--- config.mk ---
export PLATFORM = ihp-sg13g2
export DESIGN_NAME = cpu_multicycle
export DESIGN_NICKNAME = d
export VERILOG_FILES = /design/src/rtl/cpu_multicycle_pkg.sv /design/src/rtl/cpu_multicycle_alu.sv /design/src/rtl/cpu_multicycle.sv
export SDC_FILE = /design/constraint.sdc
export NUM_CORES = 1
export LEC_CHECK = 0
export BUFFER_PORTS_ARGS = -buffer_cell sg13g2_buf_2
export CAP_MARGIN = 10
export CELL_PAD_IN_SITES_DETAIL_PLACEMENT = 2
export CELL_PAD_IN_SITES_GLOBAL_PLACEMENT = 2
export CORE_UTILIZATION = 30
export CTS_CLUSTER_SIZE = 8
export DETAILED_ROUTE_END_ITERATION = 6
export MAX_ROUTING_LAYER = Metal4
export PLACE_DENSITY = 0.66
export SYNTH_ARGS = -nofsm -noshare
export SYNTH_HDL_FRONTEND = slang
export SYNTH_SLANG_ARGS = --single-unit
--- constraint.sdc ---
create_clock -name CK -period 6.8 [get_ports CK]
set_input_delay 0.68 -clock CK [delete_from_list [all_inputs] [get_ports CK]]
set_output_delay 0.68 -clock CK [all_outputs]
set_load 0.1 [all_outputs]
--- src/rtl/cpu_multicycle_pkg.sv ---
// cpu_multicycle_pkg: shared opcode/funct constants, FSM state type and
// decode helpers for the multi-cycle core.
// Optional feature: define CPU_MULTICYCLE_SHIFT_EN to enable SHL/SHR.
package cpu_multicycle_pkg;

    localparam logic [3:0] OP_ALU  = 4'b0000;
    localparam logic [3:0] OP_ADDI = 4'b0100;
    localparam logic [3:0] OP_HALT = 4'b1111;

    localparam logic [3:0] FN_ADD = 4'b1010;
    localparam logic [3:0] FN_SUB = 4'b0010;
    localparam logic [3:0] FN_AND = 4'b1100;
    localparam logic [3:0] FN_OR  = 4'b1110;
    localparam logic [3:0] FN_XOR = 4'b1101;
    localparam logic [3:0] FN_NOT = 4'b1011;
    localparam logic [3:0] FN_SHL = 4'b0100;
    localparam logic [3:0] FN_SHR = 4'b0101;

`ifdef CPU_MULTICYCLE_SHIFT_EN
    localparam bit SHIFT_EN = 1'b1;
`else
    localparam bit SHIFT_EN = 1'b0;
`endif

    typedef enum logic [1:0] {
        FETCH = 2'd0,
        EXEC  = 2'd1,
        WB    = 2'd2,
        HALT  = 2'd3
    } state_t;

    // True when an ALU-opcode funct produces a register write.
    function automatic logic funct_writes(input logic [3:0] funct);
        logic w;
        case (funct)
            FN_ADD, FN_SUB, FN_AND, FN_OR, FN_XOR, FN_NOT: w = 1'b1;
            FN_SHL, FN_SHR:                                w = SHIFT_EN;
            default:                                       w = 1'b0;
        endcase
        return w;
    endfunction

    // True when an ALU-opcode funct updates the carry flag.
    function automatic logic funct_sets_carry(input logic [3:0] funct);
        logic c;
        case (funct)
            FN_ADD, FN_SUB: c = 1'b1;
            FN_SHL, FN_SHR: c = SHIFT_EN;
            default:        c = 1'b0;
        endcase
        return c;
    endfunction

endpackage

--- src/rtl/cpu_multicycle_alu.sv ---
// cpu_multicycle_alu: purely combinational W-bit ALU selected by funct.
// SHL/SHR are only decoded when CPU_MULTICYCLE_SHIFT_EN is defined.
module cpu_multicycle_alu #(
    parameter int W = 16
) (
    input  logic [W-1:0] a,
    input  logic [W-1:0] b,
    input  logic [3:0]   funct,
    output logic [W-1:0] result,
    output logic         carry_out
);
    import cpu_multicycle_pkg::*;

    logic [W:0] sum;

    // Result and carry-out for the selected operation; unknown functs give 0.
    always_comb begin
        sum       = '0;
        result    = '0;
        carry_out = 1'b0;
        case (funct)
            FN_ADD: begin
                sum       = {1'b0, a} + {1'b0, b};
                result    = sum[W-1:0];
                carry_out = sum[W];
            end
            FN_SUB: begin
                sum       = {1'b0, a} + {1'b0, ~b} + {{W{1'b0}}, 1'b1};
                result    = sum[W-1:0];
                carry_out = sum[W];
            end
            FN_AND: result = a & b;
            FN_OR:  result = a | b;
            FN_XOR: result = a ^ b;
            FN_NOT: result = ~a;
            FN_SHL: begin
                if (SHIFT_EN) begin
                    result    = {a[W-2:0], 1'b0};
                    carry_out = a[W-1];
                end
            end
            FN_SHR: begin
                if (SHIFT_EN) begin
                    result    = {1'b0, a[W-1:1]};
                    carry_out = a[0];
                end
            end
            default: ;
        endcase
    end

endmodule

--- src/rtl/cpu_multicycle.sv ---
// cpu_multicycle: top-level multi-cycle core with handshaked instruction
// fetch, FETCH/EXEC/WB/HALT state machine, 16 x W register file and PC.
// Optional feature: CPU_MULTICYCLE_SHIFT_EN enables SHL/SHR functs.
module cpu_multicycle #(
    parameter int W = 16
) (
    input  logic         CK,
    input  logic         RST,
    output logic         imem_req,
    output logic [W-1:0] imem_addr,
    input  logic [15:0]  imem_rdata,
    input  logic         imem_ack,
    output logic [W-1:0] R,
    output logic [W-1:0] pc,
    output logic         carry,
    output logic         halted
);
    import cpu_multicycle_pkg::*;

    state_t       state_q, state_d;
    logic [W-1:0] pc_q, pc_d;
    logic [15:0]  ir_q, ir_d;
    logic [W-1:0] res_q, res_d;
    logic         res_c_q, res_c_d;
    logic         res_we_q, res_we_d;
    logic         res_cu_q, res_cu_d;
    logic [W-1:0] r_q, r_d;
    logic         carry_q, carry_d;
    logic [W-1:0] regs_q [16];
    logic [W-1:0] regs_d [16];

    logic [3:0]   opcode, rd, rs, funct;
    logic [W-1:0] imm_sext;
    logic [W-1:0] alu_a, alu_b, alu_result;
    logic [3:0]   alu_funct;
    logic         alu_carry;

    assign opcode   = ir_q[15:12];
    assign rd       = ir_q[11:8];
    assign funct    = ir_q[7:4];
    assign rs       = ir_q[3:0];
    assign imm_sext = {{(W-8){ir_q[7]}}, ir_q[7:0]};

    // ADDI reuses the ALU adder with the sign-extended immediate as operand B.
    assign alu_a     = regs_q[rd];
    assign alu_b     = (opcode == OP_ADDI) ? imm_sext : regs_q[rs];
    assign alu_funct = (opcode == OP_ADDI) ? FN_ADD : funct;

    cpu_multicycle_alu #(
        .W(W)
    ) u_alu (
        .a        (alu_a),
        .b        (alu_b),
        .funct    (alu_funct),
        .result   (alu_result),
        .carry_out(alu_carry)
    );

    // State register; reset returns to FETCH.
    always_ff @(posedge CK) begin
        if (RST) begin
            state_q <= FETCH;
        end else begin
            state_q <= state_d;
        end
    end

    // Datapath registers; reset restores PC, flags and the register file.
    always_ff @(posedge CK) begin
        if (RST) begin
            pc_q     <= '0;
            ir_q     <= '0;
            res_q    <= '0;
            res_c_q  <= 1'b0;
            res_we_q <= 1'b0;
            res_cu_q <= 1'b0;
            r_q      <= '0;
            carry_q  <= 1'b0;
            for (int unsigned i = 0; i < 16; i++) begin
                regs_q[i] <= W'(i);
            end
        end else begin
            pc_q     <= pc_d;
            ir_q     <= ir_d;
            res_q    <= res_d;
            res_c_q  <= res_c_d;
            res_we_q <= res_we_d;
            res_cu_q <= res_cu_d;
            r_q      <= r_d;
            carry_q  <= carry_d;
            regs_q   <= regs_d;
        end
    end

    // Next-state and datapath updates for fetch, execute and write-back.
    always_comb begin
        state_d  = state_q;
        pc_d     = pc_q;
        ir_d     = ir_q;
        res_d    = res_q;
        res_c_d  = res_c_q;
        res_we_d = res_we_q;
        res_cu_d = res_cu_q;
        r_d      = r_q;
        carry_d  = carry_q;
        regs_d   = regs_q;
        case (state_q)
            FETCH: begin
                if (imem_ack) begin
                    ir_d    = imem_rdata;
                    pc_d    = pc_q + W'(2);
                    state_d = EXEC;
                end
            end
            EXEC: begin
                if (opcode == OP_HALT) begin
                    state_d = HALT;
                end else begin
                    res_d    = alu_result;
                    res_c_d  = alu_carry;
                    res_we_d = (opcode == OP_ADDI) ||
                               ((opcode == OP_ALU) && funct_writes(funct));
                    res_cu_d = (opcode == OP_ADDI) ||
                               ((opcode == OP_ALU) && funct_sets_carry(funct));
                    state_d  = WB;
                end
            end
            WB: begin
                if (res_we_q) begin
                    regs_d[rd] = res_q;
                    r_d        = res_q;
                    if (res_cu_q) begin
                        carry_d = res_c_q;
                    end
                end
                state_d = FETCH;
            end
            HALT: state_d = HALT;
            default: state_d = FETCH;
        endcase
    end

    assign imem_req  = (state_q == FETCH);
    assign imem_addr = pc_q;
    assign R         = r_q;
    assign pc        = pc_q;
    assign carry     = carry_q;
    assign halted    = (state_q == HALT);

endmodule

==> parameters.txt, run 1 <==
Parameter                              Value

Status
  Outcome ... complete, no violations

Routing
  Final Routed Wirelength ... 108 mm
  Antenna viol nets, final ... 0
  Post-detailed-route wirelength per cell ... 40.5 um
  Initial DRC Count ... 860
  First-pass iteration count of the detailed router ... 4
  Detailed-route via count ... 17100
  Drc violations ... 0
  Ratio of routed vias to standard cells ... 6.42

Flow run
  Number of max-cap violations ... 0

Global route
  Initial antenna violation count ... 0
  Maximum number of pins on one net before global-route repair ... 9
  Wire length of the first global-routing pass ... 158 mm
  Overflow left after global routing ... 0
  Total routing resource utilization after global routing ... 0.128
  Number of global-route vias before repair ... 18600

Clock network
  TritonCTS clock tree ... built
  Hold buffers post-CTS ... 0
  Sink Count ... 326
  Clock Tree Buf Depth ... 3
  Number of instances resized during post-cts repair ... 0
  CTS clk-pin slew, worst paths ... around 30 ps
  Number of CTS-inserted buffers ... 50
  Root buf cell ... sg13g2_buf_16
  Postcts setup bufs ... 0
  Clock latency reported for the late side of the worst-skew pair ... slightly below 300 ps
  # H-tree levels ... 3

Layout
  Layout fillers ... about 8400
  Share of post-route cells with drive strength above 1 ... 0.0554
  Number of diodes added for antenna fixing ... 0
  Final nets ... approximately 2700
  Non-Filler Cell Area, Final ... between 0.04 and 0.05 mm2
  Area overhead of the layout relative to synthesis ... 12.4%

Critical path
  Critical path type ... register to register
  Worst Path Arrival ... 4130 ps
  Crit. End Element ... register
  Kind of start point of the critical path ... register
  Maximum fanout along the worst path ... 8
  Worst setup path start ... ir_q[1]
  Cell with the largest stage delay on the worst path ... sg13g2_a221oi_1
  R2r startpoint ... ir_q[1]
  Critical Path Max Stage Delay ... roughly 500 ps
  Chain of cells forming the critical path ... buf_1 -> buf_1 -> buf_1 -> mux4_1 -> mux2_1 -> a221oi_1 -> nand2_2 -> nand3b_1 -> and4_1 -> nand2_1 -> or4_2 -> nand3_1 -> nand2_1 -> a21o_1 -> o21ai_1 -> mux2_1 -> a21oi_1
  Worst path most repeated cell ... sg13g2_buf_1
  Required arrival time at the worst endpoint ... between 6000 and 7000 ps

Timing
  Final setup violating endpoints ... 0
  Max Clock Skew ... 12.7 ps
  Number of hold violations in the final report ... 0
  Max-slew headroom ... 0.401
  Fmax ... between 200 and 300 MHz
  Transition time of the tightest slew-check pin ... 1500 ps
  Max-slew violation count ... 0
  PnR worst setup slack ... 2840 ps
  Max-fanout violation count ... 0
  Final period demand of the worst path ... 3960 ps
  Period Utilization, post-route ... 0.583
  Sum of negative setup slack ... 0 ps
  Setup repair after global routing missed its margin ... no

Placement
  HPWL after detailed placement ... 84.8 mm
  Worst Setup Slack post-DPL ... 2880 ps
  Routability congestion estimate ... 0.548
  Dpl cell area ... 0.0394 mm2
  Buffers on Ports ... 67

Power
  IR drop worst, VDD ... 3350 uV
  Power density cells ... 117 mW/mm2
  Reported leakage power ... 5140 nW

Logic synthesis
  Count of mapped cells out of synthesis ... about 2300
  Number of flip-flops and latches in the synthesized netlist ... roughly 330
  Biggest area consumer among synthesized cells ... sg13g2_dfrbpq_1
  Count of cell types in the netlist ... 41
  Post-synth design cell area ... between 0.03 and 0.04 mm2
  Count of yosys warnings during synthesis ... 1
  Main area contributors after synthesis ... sg13g2_dfrbpq_1 43%, sg13g2_mux4_1 14%, sg13g2_nand2_1 13%
  Avg Cell Area, Syn ... 16.5 um2
  Post-synthesis sequential area ratio ... 0.428
  Most frequently used flop master after synthesis ... sg13g2_dfrbpq_1
  Synth top area share ... 0.428

Hold path
  Worst Hold Launch ... R[14]
  Tightest Hold Check Type ... register to register

Die
  Overall die height ... 388 um
  Effective utilization at floorplan ... 0.305
  Width of the die ... 388 um
  Placeable Area ... 0.123 mm2
  DIE AREA ... between 0.15 and 0.2 mm2
  Tap Count ... 0
  Number of primary I/O pins ... 70
  Total number of placement rows ... 92
-- final timing paths --
path,endpoint,slack [ps],cells past startpoint
max,res_q[14],2840,17
min,R[14],300,2
max reg2reg,res_q[14],2840,17
min reg2reg,R[14],300,2
-- area by class of cell --
| type | count | area (um2) | area share |
|---|---|---|---|
| inverters | 46 | 263 | 0.00627 |
| clock inverters | 1 | 7.26 | 0.000173 |
| clock buffers | 57 | 2590 | 0.0616 |
| repair buffers | 304 | 2330 | 0.0555 |
| tie cells | 328 | 2380 | 0.0567 |
| multi-input cells | 1608 | 18400 | 0.439 |
| flip-flops and latches | 326 | 16000 | 0.381 |
-- power breakdown --
part           total, mW  internal [mW]  switching, mW
logic              0.423          0.185          0.237
registers           2.62           2.59         0.0231
clock network       1.88           1.22          0.653
total               4.92           4.00          0.913
-- worst max-delay path, delay by kind of cell (launching register included) --
family / cells / cell delay [ps]
buf+inv: 3 / 1080
mux: 3 / 650
simple gates: 7 / 990
compound gates: 4 / 870
flops: 1 / 240
-- per-layer routing --
metal	up-vias	wire length [um]	share of wire	GRT usage
Metal2	8277	57800	0.53	0.228
Metal4	0	2120	0.020	0.00183
Metal5	-	0	0	-
Metal3	240	48200	0.45	0.149
Metal1	8624	-	-	-
-- layout by cell type (no fill, tap or decap), drive strengths merged --
cell	count
a21o	17
a21oi	323
a221oi	33
a22oi	5
and2	17
and3	8
and4	3
buf	361
dfrbpq	326
inv	47
mux2	41
mux4	140
nand2	657
nand2b	21
nand3	60
nand3b	3
nand4	15
nor2	85
nor2b	10
nor3	34
nor4	8
o21ai	63
or2	11
or3	4
or4	2
tiehi	326
tielo	2
xnor2	27
xor2	21
-- cell families after synthesis --
| group | Yosys count | synth area share |
|---|---|---|
| flops | 326 | 0.428 |
| compound gates | 441 | 0.115 |
| buf+inv | 325 | 0.0785 |
| simple gates | 938 | 0.197 |
| mux | 181 | 0.163 |
| other cells | 2 | 0.000389 |
| xor+xnor | 48 | 0.0187 |
-- per-stage QoR --
| step | util | power, mW | hold WS (ps) | cells |
|---|---|---|---|---|
| final | 0.342 | 4.92 | 298 | 2670 |
| after global routing | 0.342 | 5.04 | 321 | 2670 |
| after CTS | 0.342 | 4.93 | 302 | 2670 |
| after detailed placement | 0.321 | 3.06 | 293 | 2612 |
| after global placement | 0.321 | 3.05 | 286 | 2612 |
| after floorplan | - | 2.97 | 279 | 2587 |
-- synth_stat cells (9+ instances only) --
library cell and number:
sg13g2_nand4_1 15, sg13g2_and2_1 17, sg13g2_nor2_1 85, sg13g2_nand2b_1 21, sg13g2_xnor2_1 27, sg13g2_nand3_1 60
sg13g2_buf_1 214, sg13g2_o21ai_1 63, sg13g2_mux2_1 41, sg13g2_buf_2 22, sg13g2_buf_4 18, sg13g2_buf_8 22
sg13g2_a21oi_1 317, sg13g2_a221oi_1 33, sg13g2_nand2_1 655, sg13g2_inv_1 41, sg13g2_nor2b_1 9, sg13g2_mux4_1 140
sg13g2_or2_1 11, sg13g2_xor2_1 21, sg13g2_a21o_1 16, sg13g2_dfrbpq_1 326, sg13g2_nor3_1 31
-- registers in the layout, summed over array words and instances (netlist names), named ones only --
name       cells
R             16
res_q         16
regs_q       256
res_cu_q       1
res_we_q       1
ir_q          16
res_c_q        1
imem_addr     15
state_q        2
carry          1
(Power assumes the default switching activity.)
==> inputs of run 2 (changes only) <==
--- a/config.mk
+++ b/config.mk
@@ -13,7 +13,7 @@
 export CTS_CLUSTER_SIZE = 8
 export DETAILED_ROUTE_END_ITERATION = 6
 export MAX_ROUTING_LAYER = Metal4
-export PLACE_DENSITY = 0.66
+export PLACE_DENSITY = 0.69
 export SYNTH_ARGS = -nofsm -noshare
 export SYNTH_HDL_FRONTEND = slang
 export SYNTH_SLANG_ARGS = --single-unit
==> constraint.sdc (replaced) <==
create_clock -name CK -period 3.55 [get_ports CK]
set_input_delay 0.355 -clock CK [delete_from_list [all_inputs] [get_ports CK]]
set_output_delay 0.355 -clock CK [all_outputs]
set_load 0.1 [all_outputs]
==> parameters.txt, run 2 (same netlist as run 1, synthesis figures left out) <==
Parameter                              Value

Status
  Outcome ... complete, no violations

Placement
  Buffers on Ports ... 67 (unchanged)
  Routability congestion estimate ... 0.560 (+2.2%)
  Dpl cell area ... 0.0396 mm2 (+0.53%)
  HPWL after detailed placement ... 86.3 mm (+1.8%)

Global route
  Wire length of the first global-routing pass ... 159 mm (+0.98%)
  Overflow left after global routing ... 0 (unchanged)
  Maximum number of pins on one net before global-route repair ... 9 (unchanged)
  Total routing resource utilization after global routing ... 0.129 (+0.00114)
  Number of global-route vias before repair ... 19000 (+2.1%)
  Initial antenna violation count ... 0 (unchanged)

Timing
  Final setup violating endpoints ... 0 (unchanged)
  Number of hold violations in the final report ... 0 (unchanged)
  Max-slew violation count ... 0 (unchanged)
  Transition time of the tightest slew-check pin ... 807 ps (-694 ps)
  Max-fanout violation count ... 0 (unchanged)
  Max Clock Skew ... 8.27 ps (-4.45 ps)
  Final period demand of the worst path ... 3370 ps (-596 ps)
  Fmax ... 297 MHz (+18%)
  Sum of negative setup slack ... 0 ps (unchanged)
  Period Utilization, post-route ... 0.949 (+0.366)
  Max-slew headroom ... 0.678 (+0.277)
  Worst slack on hold paths ... 247 ps (-51.4 ps)
  Setup repair after global routing missed its margin ... no

Routing
  Final Routed Wirelength ... 109 mm (+0.91%)
  Ratio of routed vias to standard cells ... 6.43 (+0.16%)
  First-pass iteration count of the detailed router ... 4 (unchanged)
  Drc violations ... 0 (unchanged)
  Detailed-route via count ... 17300 (+1.1%)
  Antenna viol nets, final ... 0 (unchanged)
  Initial DRC Count ... 936 (+8.8%)
  Post-detailed-route wirelength per cell ... 40.5 um (about the same)

Power
  Proportion of power drawn by the clock network ... 0.380 (-0.002)
  Reported leakage power ... 5130 nW (-0.28%)
  Net load switching power ... 1.74 mW (+90%)
  Power density cells ... 223 mW/mm2 (+90%)
  Total design power ... 9.41 mW (+91%)
  Sequential group share of total power ... 0.533 (about the same)
  Combinational cell fraction of total power ... 0.087 (about the same)
  Switching share of power ... 0.185 (-0.000980)
  IR drop worst, VDD ... 15700 uV (+370%)
  Cell internal power dissipation ... 7.66 mW (+92%)

Clock network
  Clock Tree Buf Depth ... 3 (unchanged)
  Sink Count ... 326 (unchanged)
  CTS clk-pin slew, worst paths ... 30 ps (about the same)
  # H-tree levels ... 3 (unchanged)
  TritonCTS clock tree ... built
  Hold buffers post-CTS ... 0 (unchanged)
  Root buf cell ... sg13g2_buf_16
  Number of CTS-inserted buffers ... 50 (unchanged)
  Clock latency reported for the late side of the worst-skew pair ... 290 ps (about the same)

Die
  Width of the die ... 388 um (unchanged)
  Total number of placement rows ... 92 (unchanged)
  Placeable Area ... 0.123 mm2 (unchanged)
  DIE AREA ... 0.150 mm2 (unchanged)
  Effective utilization at floorplan ... 0.305 (unchanged)
  Overall die height ... 388 um (unchanged)
  Tap Count ... 0 (unchanged)
  Number of primary I/O pins ... 70 (unchanged)

Layout
  Most common library cell in the layout ignoring fill and taps ... sg13g2_nand2_1
  Area overhead of the layout relative to synthesis ... 13.0%
  Multi-input combinational cell area ... 0.0184 mm2 (unchanged)
  Number of diodes added for antenna fixing ... 0 (unchanged)
  Max reg flops ... 256 (unchanged)
  Share of post-route cells with drive strength above 1 ... 0.0638 (+0.00837)
  Final nets ... 2709 (+0.97%)
  Most used cells in the layout excluding fill and tap cells ... 655 x sg13g2_nand2_1, 326 x sg13g2_dfrbpq_1, 326 x sg13g2_tiehi
  Non-Filler Cell Area, Final ... 0.0422 mm2 (+0.58%)
  Top reg by flops ... regs_q
  Layout fillers ... 8379 (unchanged)
  Register area ... 0.0160 mm2 (unchanged)

Critical path
  Cell family contributing the most delay on the critical path ... compound AO/OA/AOI/OAI gates
  Critical path type ... register to register
  Kind of start point of the critical path ... register
  Number of buffers and inverters on the critical path ... 1 (-2)
  Worst Path Arrival ... 3530 ps (-600 ps)
  Maximum fanout along the worst path ... 8 (unchanged)
  Chain of cells forming the critical path ... buf_1 -> mux2_1 -> mux4_1 -> o21ai_1 -> a21oi_1 -> a21o_2 -> a21o_1 -> a21o_1 -> a221oi_1 -> o21ai_1 -> o21ai_1 -> nand3_1 -> a21oi_2 -> mux2_1 -> a21oi_1
  Crit. End Element ... register
  Cell with the largest stage delay on the worst path ... sg13g2_dfrbpq_1
  Worst path most repeated cell ... sg13g2_o21ai_1
  Required arrival time at the worst endpoint ... 3710 ps (-3250 ps)
  Critical Path Max Stage Delay ... 360 ps (-130 ps)

Hold path
  Tightest Hold Check Type ... primary input to register

Flow run
  Number of max-cap violations ... 0 (unchanged)
==> run 2: changes by cell type in the layout (fill, tap and decap cells not counted), sizes merged <==
| cell | before | now |
|---|---|---|
| buf | 361 | 387 |
==> run 2: final cells by class <==
class	instances	share of cell area
Clock buffer	57	0.0613
Timing Repair Buffer	330	0.0609
Sequential cell	326	0.378
Tie cell	328	0.0564
Inverter	46	0.00628
Clock inverter	1	0.000172
Multi-Input combinational cell	1608	0.436
==> run 2: through the flow <==
step	util	instances	setup slack, ps
detailed placement	0.323	2635	173
finish	0.344	2696	181
floorplan	-	2587	805
global placement	0.323	2635	248
global route	0.344	2696	7.97
CTS	0.344	2693	131
==> run 2: worst paths after layout <==
| kind | startpoint | cells past startpoint | end | slack, ps |
|---|---|---|---|---|
| hold / removal | imem_rdata[9] | 3 | ir_q[9] | 250 |
| hold reg to reg | R[11] | 2 | R[11] | 300 |
| setup / recovery | ir_q[2] | 15 | res_q[15] | 180 |
| setup reg to reg | ir_q[2] | 15 | res_q[15] | 180 |
==> run 2: metal layers <==
layer	vias up	wire [um]	global-route usage
Metal1	8664	-	-
Metal2	8402	57800	0.226
Metal3	269	48700	0.152
Metal4	0	2670	0.00322
Metal5	-	0	-
==> run 2: power groups by stage <==
stage	sequential [mW]	clock, mW	combinational [mW]
2_1_floorplan	5.03	0	0.665
3_3_place_gp	5.06	0	0.793
3_5_place_dp	5.06	0	0.804
4_1_cts	5.02	3.60	0.806
5_1_grt	5.02	3.73	0.881
6_report	5.01	3.57	0.820
==> run 2: timing repair <==
item	4_1_cts	5_1_grt
endpoints found under the setup margin	0	3
gates resized for setup	0	3
setup buffers	0	3
==> run 2: worst min-delay path, cell delays in order <==
cell	delay, ps
sg13g2_buf_2	60
sg13g2_nand2_1	30
sg13g2_a21oi_1	50
==> inputs of run 3 (changes only) <==
--- a/config.mk
+++ b/config.mk
@@ -9,6 +9,7 @@
 export CAP_MARGIN = 10
 export CELL_PAD_IN_SITES_DETAIL_PLACEMENT = 2
 export CELL_PAD_IN_SITES_GLOBAL_PLACEMENT = 2
+export CORE_MARGIN = 20
 export CORE_UTILIZATION = 30
 export CTS_CLUSTER_SIZE = 8
 export DETAILED_ROUTE_END_ITERATION = 6
==> constraint.sdc (replaced) <==
create_clock -name CK -period 2.9 [get_ports CK]
set_input_delay 0.29 -clock CK [delete_from_list [all_inputs] [get_ports CK]]
set_output_delay 0.29 -clock CK [all_outputs]
set_load 0.1 [all_outputs]
==> parameters.txt, run 3 (same netlist as run 1, synthesis figures left out) <==
Parameter                              Value

Status
  Outcome ... complete, no violations

Die
  DIE AREA ... 0.154 mm2 (+2.6%)
  Overall die height ... 393 um (+1.3%)
  Number of primary I/O pins ... 70 (unchanged)
  Tap Count ... 0 (unchanged)
  Width of the die ... 393 um (+1.3%)
  Effective utilization at floorplan ... 0.305 (unchanged)
  Placeable Area ... 0.123 mm2 (unchanged)
  Total number of placement rows ... 92 (unchanged)

Timing
  Setup repair after global routing missed its margin ... yes
  Final period demand of the worst path ... 2760 ps (-606 ps)
  Max-fanout violation count ... 0 (unchanged)
  Max-slew violation count ... 0 (unchanged)
  Sum of negative setup slack ... 0 ps (unchanged)
  Number of hold violations in the final report ... 0 (unchanged)
  Transition time of the tightest slew-check pin ... 606 ps (-201 ps)
  Max-slew headroom ... 0.758 (+0.0803)
  PnR worst setup slack ... 137 ps (-44.2 ps)
  Period Utilization, post-route ... 0.953 (+0.00381)
  Max Clock Skew ... 8.88 ps (+0.607 ps)
  Fmax ... 362 MHz (+22%)
  Worst slack on hold paths ... 176 ps (-70.7 ps)
  Final setup violating endpoints ... 0 (unchanged)

Critical path
  Critical Path Max Stage Delay ... 260 ps (-100 ps)
  Critical path type ... register to register
  Maximum fanout along the worst path ... 8 (unchanged)
  Worst path most repeated cell ... sg13g2_a221oi_1
  Cell family contributing the most delay on the critical path ... compound AO/OA/AOI/OAI gates
  Chain of cells forming the critical path ... buf_8 -> mux4_1 -> mux2_1 -> o21ai_1 -> nand3_1 -> a21o_2 -> a21o_1 -> a21o_2 -> a221oi_1 -> a221oi_1 -> buf_2 -> nor2_1 -> a221oi_1 -> or3_1 -> a21o_1 -> nand3_1
  Crit. End Element ... register
  Worst Path Arrival ... 2930 ps (-600 ps)
  Kind of start point of the critical path ... register
  Number of buffers and inverters on the critical path ... 2 (+1)
  Cell with the largest stage delay on the worst path ... sg13g2_dfrbpq_2
  Required arrival time at the worst endpoint ... 3070 ps (-640 ps)

Layout
  Fraction of the core area covered by cells at the end of the flow ... 0.352 (+0.00779)
  Most used cells in the layout excluding fill and tap cells ... 653 x sg13g2_nand2_1, 326 x sg13g2_tiehi, 323 x sg13g2_dfrbpq_1
  Non-Filler Cell Area, Final ... 0.0431 mm2 (+2.3%)
  Final nets ... 2768 (+2.2%)
  Max reg flops ... 256 (unchanged)
  Area overhead of the layout relative to synthesis ... 15.6%
  Most common library cell in the layout ignoring fill and taps ... sg13g2_nand2_1
  Share of post-route cells with drive strength above 1 ... 0.0886 (+0.0248)
  Number of diodes added for antenna fixing ... 0 (unchanged)
  Top reg by flops ... regs_q

Clock network
  TritonCTS clock tree ... built
  Clock latency reported for the late side of the worst-skew pair ... 290 ps (about the same)
  Hold buffers post-CTS ... 0 (unchanged)
  Root buf cell ... sg13g2_buf_16
  Sink Count ... 326 (unchanged)
  Number of CTS-inserted buffers ... 50 (unchanged)
  Clock Tree Buf Depth ... 3 (unchanged)
  # H-tree levels ... 3 (unchanged)
  CTS clk-pin slew, worst paths ... 30 ps (about the same)

Global route
  Total routing resource utilization after global routing ... 0.126 (-0.00333)
  Maximum number of pins on one net before global-route repair ... 9 (unchanged)
  Wire length of the first global-routing pass ... 159 mm (-0.46%)
  Overflow left after global routing ... 0 (unchanged)
  Number of global-route vias before repair ... 18800 (-1.3%)
  Initial antenna violation count ... 0 (unchanged)

Routing
  Final Routed Wirelength ... 110 mm (+0.95%)
  Metal2 Routed Length ... 59.3 mm (+2.7%)
  Drc violations ... 0 (unchanged)
  Routed wl Metal3 ... 48.6 mm (about the same)
  Detailed-route via count ... 17600 (+1.6%)
  Antenna viol nets, final ... 0 (unchanged)
  Post-detailed-route wirelength per cell ... 40.0 um (-1.2%)
  Routed Metal4 length ... 2.21 mm (-17%)
  Initial DRC Count ... 977 (+4.4%)
  Ratio of routed vias to standard cells ... 6.40 (-0.53%)
  First-pass iteration count of the detailed router ... 4 (unchanged)

Power
  Reported leakage power ... 5100 nW (-0.63%)
  IR drop worst, VDD ... 7540 uV (-52%)
  Power density cells ... 268 mW/mm2 (+20%)

Placement
  HPWL after detailed placement ... 86.7 mm (+0.50%)
  Dpl cell area ... 0.0401 mm2 (+1.4%)
  Buffers on Ports ... 67 (unchanged)
  Worst Setup Slack post-DPL ... -94.1 ps (-267 ps)
  Routability congestion estimate ... 0.584 (+4.3%)

Flow run
  Number of max-cap violations ... 0 (unchanged)

Hold path
  Tightest Hold Check Type ... primary input to register
==> run 3: cell count changes in the layout (fill, tap and decap cells not counted), sizes merged <==
cell / before / now
buf: 387 / 446
==> run 3: area by class of cell <==
| cell class | count | area, um2 |
|---|---|---|
| clock inverter | 1 | 7.26 |
| sequential | 326 | 16000 |
| clock buffer | 57 | 2590 |
| tie | 328 | 2380 |
| fill | 8307 | 79400 |
| timing repair buffer | 389 | 3460 |
| multi-input combinational | 1608 | 18500 |
| inverter | 46 | 267 |
==> run 3: what timing repair did <==
item / 4_1_cts / 5_1_grt
setup buffers: 5 / 20
resized for setup: 6 / 49
pin swaps: 4 / 14
endpoints found under the setup margin: 6 / 7
==> run 3: tightest hold or removal path, stage by stage <==
cell            delay, ps
sg13g2_buf_2           60
sg13g2_nand2_1         30
sg13g2_a21oi_1         50
==> run 3: final timing paths <==
| kind | start | endpoint | slack, ps | depth (start not counted) |
|---|---|---|---|---|
| hold reg to reg | R[14] | R[14] | 290 | 2 |
| setup / recovery | ir_q[2] | res_q[11] | 140 | 16 |
| setup reg to reg | ir_q[2] | res_q[11] | 140 | 16 |
| hold / removal | imem_rdata[3] | ir_q[3] | 180 | 3 |
==> run 3: power by group <==
group          switching [mW]  internal, mW  total, mW
logic                   0.583         0.488       1.07
registers              0.0529          6.08       6.14
clock network            1.51          2.86       4.38
==> run 3: per-stage QoR <==
| stage | instances | total power, mW |
|---|---|---|
| after floorplan | 2587 | 6.96 |
| after global placement | 2672 | 7.19 |
| after detailed placement | 2672 | 7.21 |
| after CTS | 2735 | 11.6 |
| after global routing | 2755 | 11.9 |
| final | 2755 | 11.6 |
==> run 3: layer usage <==
layer	share of wire	vias to the layer above	track usage
Metal1	-	8804	-
Metal2	0.54	8516	0.227
Metal3	0.44	300	0.145
Metal4	0.020	0	0.000842
Metal5	0	-	-
